<file path="src/rtl/branch_resolve_queue_pkg.sv">
// Shared types for the branch resolve queue: one in-flight conditional branch
// per entry, plus the sequential fetch step.
package branch_pkg;

  localparam int BR_XLEN = 32;

  localparam logic [BR_XLEN-1:0] PC_STEP = BR_XLEN'(4);

  typedef struct packed {
    logic [BR_XLEN-1:0] pc;
    logic [BR_XLEN-1:0] target;
    logic               pred;
    logic               dir;
  } brEntry_t;

endpackage

</file>
<file path="src/rtl/branch_resolve_queue.sv">
// In-order queue of predicted conditional branches; resolves the oldest one in
// execute, producing redirect and predictor-training signals with zero latency.
module branch_resolve_queue
  import branch_pkg::*;
#(
  parameter int DATA_WIDTH = BR_XLEN,
  parameter int DEPTH      = 4
) (
  input  logic                   clk,
  input  logic                   rst,
  input  logic                   PushF,
  input  logic [DATA_WIDTH-1:0]  PCF,
  input  logic [DATA_WIDTH-1:0]  TargetF,
  input  logic                   PredTakenF,
  input  logic                   DirF,
  input  logic                   BranchE,
  input  logic                   ZeroE,
  output logic                   FlushBranch,
  output logic [DATA_WIDTH-1:0]  PCRedirect,
  output logic                   PCRedirectSrc,
  output logic                   TrainValid,
  output logic                   TrainDir,
  output logic                   TrainCorrect,
  output logic                   Full,
  output logic                   Empty,
  output logic [$clog2(DEPTH):0] Count,
  output logic                   Overflow,
  output logic                   Underflow
);

  localparam int PW = $clog2(DEPTH);
  localparam int CW = PW + 1;

  brEntry_t        mem [DEPTH];
  logic [PW-1:0]   head;
  logic [PW-1:0]   tail;
  logic [CW-1:0]   count;
  logic            overflowQ;
  logic            underflowQ;

  brEntry_t        headEntry;
  logic            resolve;
  logic            mispredict;
  logic            push;
  logic            pop;
  logic [BR_XLEN-1:0] redirect;

  assign Empty = (count == '0);
  assign Full  = (count == CW'(DEPTH));

  always_comb begin
    headEntry  = mem[head];
    resolve    = BranchE & ~Empty;
    mispredict = resolve & (headEntry.pred != ZeroE);
    pop        = resolve;
    // A full queue still accepts a push when the head retires correctly.
    push       = PushF & ~mispredict & (~Full | pop);
    redirect   = '0;
    if (mispredict) begin
      redirect = ZeroE ? headEntry.target : headEntry.pc + PC_STEP;
    end
  end

  assign FlushBranch   = mispredict;
  assign PCRedirectSrc = mispredict;
  assign PCRedirect    = DATA_WIDTH'(redirect);
  assign TrainValid    = resolve;
  assign TrainDir      = resolve & headEntry.dir;
  assign TrainCorrect  = resolve & ~mispredict;
  assign Count         = count;
  assign Overflow      = overflowQ;
  assign Underflow     = underflowQ;

  always_ff @(posedge clk) begin
    if (rst) begin
      head       <= '0;
      tail       <= '0;
      count      <= '0;
      overflowQ  <= 1'b0;
      underflowQ <= 1'b0;
    end else begin
      if (PushF && Full && !pop) overflowQ <= 1'b1;
      if (BranchE && Empty) underflowQ <= 1'b1;
      // Everything younger than a mispredicted branch is wrong-path.
      if (mispredict) begin
        head  <= '0;
        tail  <= '0;
        count <= '0;
      end else begin
        if (push) tail <= tail + PW'(1);
        if (pop)  head <= head + PW'(1);
        case ({push, pop})
          2'b10:   count <= count + CW'(1);
          2'b01:   count <= count - CW'(1);
          default: count <= count;
        endcase
      end
    end
  end

  always_ff @(posedge clk) begin
    if (!rst && push) begin
      mem[tail] <= '{pc:     BR_XLEN'(PCF),
                     target: BR_XLEN'(TargetF),
                     pred:   PredTakenF,
                     dir:    DirF};
    end
  end

endmodule

</file>
<file path="config.mk">
export PLATFORM = ihp-sg13g2
export DESIGN_NAME = branch_resolve_queue
export DESIGN_NICKNAME = d
export VERILOG_FILES = /design/src/rtl/branch_resolve_queue_pkg.sv /design/src/rtl/branch_resolve_queue.sv
export SDC_FILE = /design/constraint.sdc
export NUM_CORES = 1
export LEC_CHECK = 0
export BUFFER_PORTS_ARGS = -buffer_cell sg13g2_buf_2
export CAP_MARGIN = 30
export CORE_MARGIN = 20
export CORE_UTILIZATION = 53
export CTS_CLUSTER_SIZE = 7
export DETAILED_ROUTE_END_ITERATION = 10
export PLACE_DENSITY_LB_ADDON = 0.1
export SLEW_MARGIN = 40
export SYNTH_ARGS = -nofsm -noshare
export SYNTH_HDL_FRONTEND = slang
export SYNTH_SLANG_ARGS = --single-unit
</file>
<file path="constraint.sdc">
create_clock -name clk -period 1.5 [get_ports clk]
set_input_delay 0 -clock clk [delete_from_list [all_inputs] [get_ports clk]]
set_output_delay 0 -clock clk [all_outputs]
set_load 0.01 [all_outputs]
</file>
==> flow_summary.toml, run 1 <==
[outcome]
violations = "setup timing"
status = "finished, violations left"

[layout]
layout-drive-gt1-share = 0.1925
nNetsFinal = 1589
syn2layout_area_growth_pct = 34.95
fillers = 1716
num_antenna_cells = 0
finalNonFillerCells = 1517
final_util = 0.7293

[drt]
ant_nets = 0
vias = 8420
dr_wl_metal3_um = 19380
route.metal4.wl_um = 431
detail_route.wl_per_cell_um = 28.91
wl_um = 43850
via_per_inst = 5.550
drt-initial-drc-count = 351
metal2Wirelength_um = 24040
drt_pass1_iterations = 4
drc = 0

[setup_path]
critPathTopFamily = "buffers and inverters"
crit_buf_inv = 6
crit_required_ns = 1.50
critPathArrivalTime_ns = 1.92
critical_path_class = "reg -> out"
cpPeakStageDelay_ns = 0.24
critPathMostFrequentCell = "buf_2"
cp-end-kind = "output port"
worstPathCellList = "buf_8 > buf_16 > mux4_1 > buf_2 > nand3_1 > buf_2 > buf_2 > nor3_2 > xnor2_1 > o21ai_1 > and2_1 > buf_2"
crit_path_start_kind = "flip-flop"
crit_path_top_delay_cell = "mux4_1"
cp_max_fo = 6

[clocking]
cts_buffer_depth = 3
cts_htree_levels = 3
clk_pin_slew_ns = 0.02
cts_made_buffers = 49
clkSinkCount = 275
cts.root.buffer_cell = "buf_8"
cts_tree = "built"
clock_latency_ns = 0.30

[timing]
rsz0062_at_grt = "yes"
setup_tns_ns = -69.05
slew_viol_final = 0
relSlewSlack = 0.8850
worst_pin_slew_ns = 0.2884
fmax_ghz = 0.5209
fin_ws_ns = -0.4196
drv_fanout = 0
fin_skew_ns = 0.006859
period_needed_ns = 1.920
setup_viol = 298
finalHoldViolCount = 0
min_period_over_period = 1.280

[die]
die_x_um = 251.4
die_area_um2 = 63180
initial_utilization = 0.5404
ioPinCount = 115
taps = 0
fp-row-count = 55
die_h_um = 251.4
coreArea_um2 = 43810

[logic_synthesis]
synth_seq_area_share = 0.5691
synth_seq_cells = 275
syn_avg_cell_area_um2 = 26.84
synth_warnings = 1
synth.cell_area_um2 = 23670
syn_inst = 882
synth_cell_type_count = 28

[power]
power_density_nw_per_um2 = 903.1
ir_drop_v = 0.01319
leakagePower_nw = 1037

[global_route]
grt_start_max_net_pins = 9
grt_pass1_vias = 9365
grt_pass1_wl_um = 66740
antenna_found_initial = 0
grt_usage = 0.09163
grt-ovfl-total = 0

[min_path]
hp-class = "in -> reg"

[place]
portBuffers = 114
placed_cells_incl_taps = 1366
dp_hpwl_um = 33360
place_congestion = 0.4861

[flow_run]
max-cap-violations = 0
[logic make-up (layout without fill, tap and decap cells)]
| group | Yosys count | in the layout | synth area share |
|---|---|---|---|
| buf+inv | 76 | 437 | 0.03464 |
| xor+xnor | 36 | 36 | 0.02207 |
| compound gates | 57 | 57 | 0.02215 |
| other cells | 1 | 275 | 0.0003066 |
| simple gates | 104 | 104 | 0.04093 |
| flops | 275 | 275 | 0.5691 |
| mux | 333 | 333 | 0.3109 |
[cell usage in the layout (no fill, tap or decap), drive strengths merged]
cell	netlist	routed
a21o	2	2
a21oi	22	22
and2	21	21
and3	4	4
and4	2	2
buf	67	359
dfrbpq	275	275
dlygate4sd3	0	69
inv	9	9
mux2	267	267
mux4	66	66
nand2	21	21
nand2b	2	2
nand3	14	14
nand4	12	12
nor2	16	16
nor3	5	5
nor4	5	5
o21ai	33	33
or2	2	2
tiehi	1	275
xnor2	15	15
xor2	21	21
[flip-flops by register name, indices dropped and copies added, names as in the netlist, named ones only]
name and flops:
head 2, tail 2, Count 3, Underflow 1
mem 264, Overflow 1
[through the flow]
step | setup slack [ns] | power, W | hold slack, ns | area [um^2]
finish | -0.4196 | 0.02885 | 0.04326 | 31950
global route | -0.5249 | 0.02997 | 0.03301 | 31950
CTS | -0.3821 | 0.02887 | 0.01928 | 31830
detailed placement | -0.3402 | 0.02180 | 0.1529 | 28040
global placement | -0.2482 | 0.02165 | 0.1480 | 28030
floorplan | -0.04260 | 0.01963 | 0.05585 | 25840
[worst paths after layout]
path | startpoint | endpoint | slack (ns) | cells after the start
worst max register to register | flip-flop | mem[2][27] | -0.28 | 12
worst min-delay path | BranchE | Overflow | 0.04 | 4
worst max-delay path | flip-flop | PCRedirect[11] | -0.42 | 12
worst min register to register | Overflow | Overflow | 0.30 | 2
[timing repair]
item / 4_1_cts / 5_1_grt
setup endpoints to repair: 296 / 302
setup buffers: 25 / 8
gates cloned: 0 / 0
hold buffers: 69 / 0
pin swaps: 19 / 12
endpoints found under the hold margin: 269 / 0
resized for setup: 72 / 14
[report_power, final]
part / total, W / internal [W] / switching (W)
logic: 0.00694 / 0.00433 / 0.00262
registers: 0.0153 / 0.0142 / 0.00110
clock network: 0.00658 / 0.00439 / 0.00218
[worst register-to-register path, stage by stage, from the launching register on]
cell and delay (ns):
dfrbpq_2 0.22, buf_1 0.11, mux4_1 0.24, xnor2_1 0.15, nor2_2 0.09, buf_1 0.09
nor2_2 0.08, buf_1 0.08, nand3_1 0.10, buf_1 0.10, buf_4 0.13, buf_8 0.12
mux2_1 0.15
[synth_stat cells]
master    instances  share of area
nor4_1            3         0.0014
nor3_1            3         0.0011
nor4_2            2         0.0018
nand2b_1          2        0.00077
nand2_1          21         0.0064
o21ai_1          33          0.013
and4_1            2         0.0012
buf_16            1         0.0019
nor3_2            2         0.0014
or2_1             2        0.00077
nor2_1           16         0.0049
a21oi_1          22         0.0084
tiehi             1        0.00031
xor2_1           21          0.013
mux4_1           66           0.11
and3_1            4         0.0021
dfrbpq_1        275           0.57
a21o_1            2         0.0011
mux2_1          267           0.20
nand4_1          12         0.0055
buf_2            21         0.0080
inv_1             9         0.0021
buf_8             7         0.0070
and2_1           21         0.0080
xnor2_1          15         0.0092
nand3_1          14         0.0054
buf_1            25         0.0077
buf_4            13         0.0080
[routing by layer]
metal | up-vias | global-route usage | part of all wire
Metal4 | 0 | 0 | 0.0098
Metal2 | 3809 | 0.2250 | 0.55
Metal3 | 72 | 0.1492 | 0.44
Metal5 | - | 0 | 0
Metal1 | 4539 | - | -
[final cells by class]
class | instances | area (um^2) | area share
multi-input combinational | 530 | 9500 | 0.2974
inverter | 9 | 48.99 | 0.001533
clock buffer | 50 | 2072 | 0.06486
timing repair buffer | 378 | 4855 | 0.1520
tie | 275 | 1996 | 0.06247
sequential | 275 | 13480 | 0.4218
(Power assumes the default switching activity.)
==> run 2: changes to the inputs <==
Settings changed: REMOVE_ABC_BUFFERS set to 1.
==> flow_summary.toml, run 2 (synthesized netlist as in run 1, its figures left out) <==
[min_path]
min_path_cells = 3
hp-class = "in -> reg"

[setup_path]
crit_path_start_kind = "flip-flop"
r2r_setup_slack_ns = -0.35
cp_max_fo = 8
r2r_cells = 11
cp-end-kind = "output port"
crit_required_ns = 1.50
critical_path_class = "reg -> out"
critPathArrivalTime_ns = 1.99

[power]
p_total_w = 0.02922
power_density_nw_per_um2 = 868.6
leakagePower_nw = 984.4
ir_drop_v = 0.01667

[die]
fp-row-count = 55
die_h_um = 251.4
ioPinCount = 115
die_x_um = 251.4
initial_utilization = 0.5404
taps = 0
die_area_um2 = 63180
coreArea_um2 = 43810

[drt]
vias = 8620
drt-initial-drc-count = 368
metal2Wirelength_um = 26240
drt_pass1_iterations = 4
ant_nets = 0
route.metal4.wl_um = 294
wl_um = 45400
dr_wl_metal3_um = 18860
detail_route.wl_per_cell_um = 29.54
drc = 0
via_per_inst = 5.608

[place]
dp_hpwl_um = 32400
portBuffers = 114
placed_area_um2 = 28090
place_congestion = 0.4944
dp_slack_ns = -0.2564

[clocking]
clk_pin_slew_ns = 0.02
cts.root.buffer_cell = "buf_8"
clkSinkCount = 275
cts_htree_levels = 3
cts_tree = "built"
cts_buffer_depth = 3
clock_latency_ns = 0.30
cts_made_buffers = 49

[global_route]
grt_start_max_net_pins = 9
grt-ovfl-total = 0
grt_usage = 0.09483
grt_pass1_wl_um = 69160
antenna_found_initial = 0
grt_pass1_vias = 9584

[flow_run]
max-cap-violations = 0

[timing]
slew_viol_final = 0
worst_pin_slew_ns = 0.2614
relSlewSlack = 0.8957
fin_skew_ns = 0.009173
fin_ws_ns = -0.4927
drv_fanout = 0
finalHoldViolCount = 0
rsz0062_at_grt = "yes"
min_period_over_period = 1.328
period_needed_ns = 1.993
setup_viol = 302
fmax_ghz = 0.5018

[layout]
nNetsFinal = 1609
syn2layout_area_growth_pct = 42.11
regMostFlops = "mem"
largest_register_ffs = 264
fillers = 1565
layout-drive-gt1-share = 0.2043
num_antenna_cells = 0
post-route-cell-area_um2 = 33640
layout_commonest_cell = "tiehi"
final_cell_mix = "tiehi (275), dfrbpq_1 (273), mux2_1 (267)"

[outcome]
violations = "setup timing"
status = "finished, violations left"
run 2: cell types whose count changed in the layout (fill, tap and decap cells not counted), sizes merged:
cell,before,now
dlygate4sd3,69,70
buf,359,378
run 2: critical path: stages, from the launching register on:
cell      delay (ns)
dfrbpq_2        0.23
buf_8           0.11
buf_8           0.08
mux4_1          0.25
nand2_2         0.09
nor4_2          0.22
buf_8           0.15
buf_8           0.07
nand4_1         0.11
xor2_1          0.13
o21ai_1         0.13
buf_2           0.12
run 2: final cells by class:
cell class / count / area, um^2 / share of cell area
inverters: 9 / 48.99 / 0.001456
clock buffers: 50 / 2072 / 0.06159
flip-flops and latches: 275 / 13480 / 0.4005
tie cells: 275 / 1996 / 0.05932
multi-input cells: 530 / 9517 / 0.2829
repair buffers: 398 / 6534 / 0.1942
run 2: through the flow:
| stage | setup TNS [ns] | util | hold WS [ns] | instances |
|---|---|---|---|---|
| final | -88.75 | 0.7679 | 0.2118 | 1537 |
| after global routing | -119.67 | 0.7679 | 0.1911 | 1537 |
| after CTS | -68.36 | 0.7623 | 0.1822 | 1525 |
| after detailed placement | -58.18 | 0.6413 | 0.1511 | 1375 |
| after global placement | -48.75 | 0.6413 | 0.1468 | 1375 |
| after floorplan | -1222.39 | - | 0.05585 | 1089 |
run 2: repair_timing:
action                                  4_1_cts  5_1_grt
endpoints found under the hold margin       267        0
setup buffers                                32       15
gates resized for setup                     159       25
hold buffers                                 70        0
endpoints found under the setup margin      300      303
pin swaps                                    23       34
run 2: routing by layer:
metal / share of wire / GRT usage / vias to the layer above
Metal5: 0 / 0 / -
Metal4: 0.0065 / 0.0002779 / 0
Metal3: 0.42 / 0.1447 / 63
Metal2: 0.58 / 0.2449 / 3967
Metal1: - / - / 4590
run 2: worst paths after layout:
check,start,endpoint
max,flip-flop,PCRedirect[21]
min,rst,Underflow
min reg2reg,Underflow,Underflow
max reg2reg,flip-flop,mem[0][36]
run 2: power by group:
part	internal (W)	switching, W
logic	0.00466	0.00259
clock network	0.00439	0.00221
registers	0.0142	0.00114
total	0.0233	0.00593
==> run 3: changes to the inputs <==
Settings changed: CORE_UTILIZATION 53 to 30.
Clock period 1.5 ns to 2.2 ns, I/O delays scaled along.
==> flow_summary.toml, run 3 (synthesized netlist as in run 1, its figures left out) <==
[outcome]
status = "finished, final reports clean"

[power]
power_density_nw_per_um2 = 637.0
p_total_w = 0.01938
leakagePower_nw = 3158
ir_drop_v = 0.006695

[clocking]
clock_latency_ns = 0.27
cts_htree_levels = 3
cts_tree = "built"
cts_buffer_depth = 3
cts.root.buffer_cell = "buf_16"
clk_pin_slew_ns = 0.02
clkSinkCount = 275
cts_made_buffers = 49

[die]
die_h_um = 320.9
initial_utilization = 0.3061
ioPinCount = 115
coreArea_um2 = 77350
fp-row-count = 73
taps = 0
die_x_um = 320.9
die_area_um2 = 103000

[drt]
drc = 0
ant_nets = 0
wl_um = 47200
metal2Wirelength_um = 23700
drt-initial-drc-count = 200
route.metal4.wl_um = 129
vias = 7971
detail_route.wl_per_cell_um = 33.03
via_per_inst = 5.578
dr_wl_metal3_um = 23370
drt_pass1_iterations = 4

[timing]
drv_fanout = 0
min_period_over_period = 0.8990
fin_skew_ns = 0.006497
worst_pin_slew_ns = 0.4024
period_needed_ns = 1.978
relSlewSlack = 0.8395
fmax_ghz = 0.5056
holdWs_ns = 0.2504
rsz0062_at_grt = "no"
finalHoldViolCount = 0
setup_viol = 0
slew_viol_final = 0

[global_route]
grt_start_max_net_pins = 9
grt_pass1_wl_um = 70510
antenna_found_initial = 0
grt_usage = 0.06068
grt_pass1_vias = 9302
grt-ovfl-total = 0

[min_path]
min_to = "Overflow"
min_path_cells = 3
min_from = "rst"
hp-class = "in -> reg"

[setup_path]
cp_max_fo = 8
r2r_setup_slack_ns = 0.23
timing.rr.end = "mem[0][47]"
r2r_cells = 8
crit_required_ns = 2.20
crit_path_start_kind = "flip-flop"
critical_path_class = "reg -> out"
critPathArrivalTime_ns = 1.98
cp-end-kind = "output port"

[layout]
layout_commonest_cell = "tiehi"
syn2layout_area_growth_pct = 28.48
num_antenna_cells = 0
fillers = 4595
regMostFlops = "mem"
final_cell_mix = "tiehi (275), dfrbpq_1 (273), mux2_1 (267)"
largest_register_ffs = 264
nNetsFinal = 1501
layout-drive-gt1-share = 0.1526

[place]
place_congestion = 0.5011
dp_hpwl_um = 35790
portBuffers = 114

[flow_run]
max-cap-violations = 0
## run 3: cell count changes in the layout (fill, tap and decap cells not counted), sizes merged
| cell | change |
|---|---|
| buf | -107 |
| dlygate4sd3 | -1 |
## run 3: how the worst max path moves through the flow
stage / start / endpoint / cells after the start
floorplan: flip-flop / mem[3][0] / 6
global placement: flip-flop / mem[3][38] / 8
detailed placement: flip-flop / mem[3][1] / 8
CTS: flip-flop / PCRedirect[28] / 11
global route: flip-flop / PCRedirect[22] / 11
finish: flip-flop / PCRedirect[19] / 11
## run 3: power breakdown
part	switching, W	internal (W)
registers	0.000747	0.00970
clock network	0.00160	0.00330
logic	0.00151	0.00251
## run 3: what timing repair did
action	4_1_cts	5_1_grt
setup buffers	0	5
pin swaps	0	1
resized for setup	12	18
hold buffers	69	0
setup endpoints to repair	19	20
endpoints found under the hold margin	269	0
cloned	0	0
## run 3: stage by stage
step	utilization	instance area, um^2	setup TNS, ns	worst slack [ns]	std cells
after CTS	0.3916	30290	0	0.005994	1424
after detailed placement	0.3471	26850	0	0.1223	1305
final	0.3932	30420	0	0.2222	1429
after global placement	0.3471	26850	0	0.1095	1305
after floorplan	-	24890	-1006.09	-4.188	1089
after global routing	0.3932	30420	0	0.001050	1429
## run 3: metal layers
metal	GRT usage	part of all wire	up-vias
Metal5	0	0.000064	-
Metal4	0	0.0027	2
Metal3	0.1089	0.50	22
Metal2	0.1361	0.50	3590
Metal1	-	-	4357
## run 3: worst max-delay path, stage by stage, from the launching register on
cell      delay, ns
dfrbpq_2       0.23
buf_8          0.12
buf_4          0.14
mux4_1         0.19
nand2_1        0.10
nor4_2         0.17
buf_4          0.15
buf_1          0.08
nand4_1        0.11
xor2_1         0.13
o21ai_1        0.15
buf_2          0.13
## run 3: layout make-up
type	instances	area (um^2)	share of cell area
tie	275	1996	0.06562
timing repair buffer	290	3242	0.1066
inverter	9	48.99	0.001611
clock buffer	50	2268	0.07456
multi-input combinational	530	9386	0.3086
sequential	275	13480	0.4430
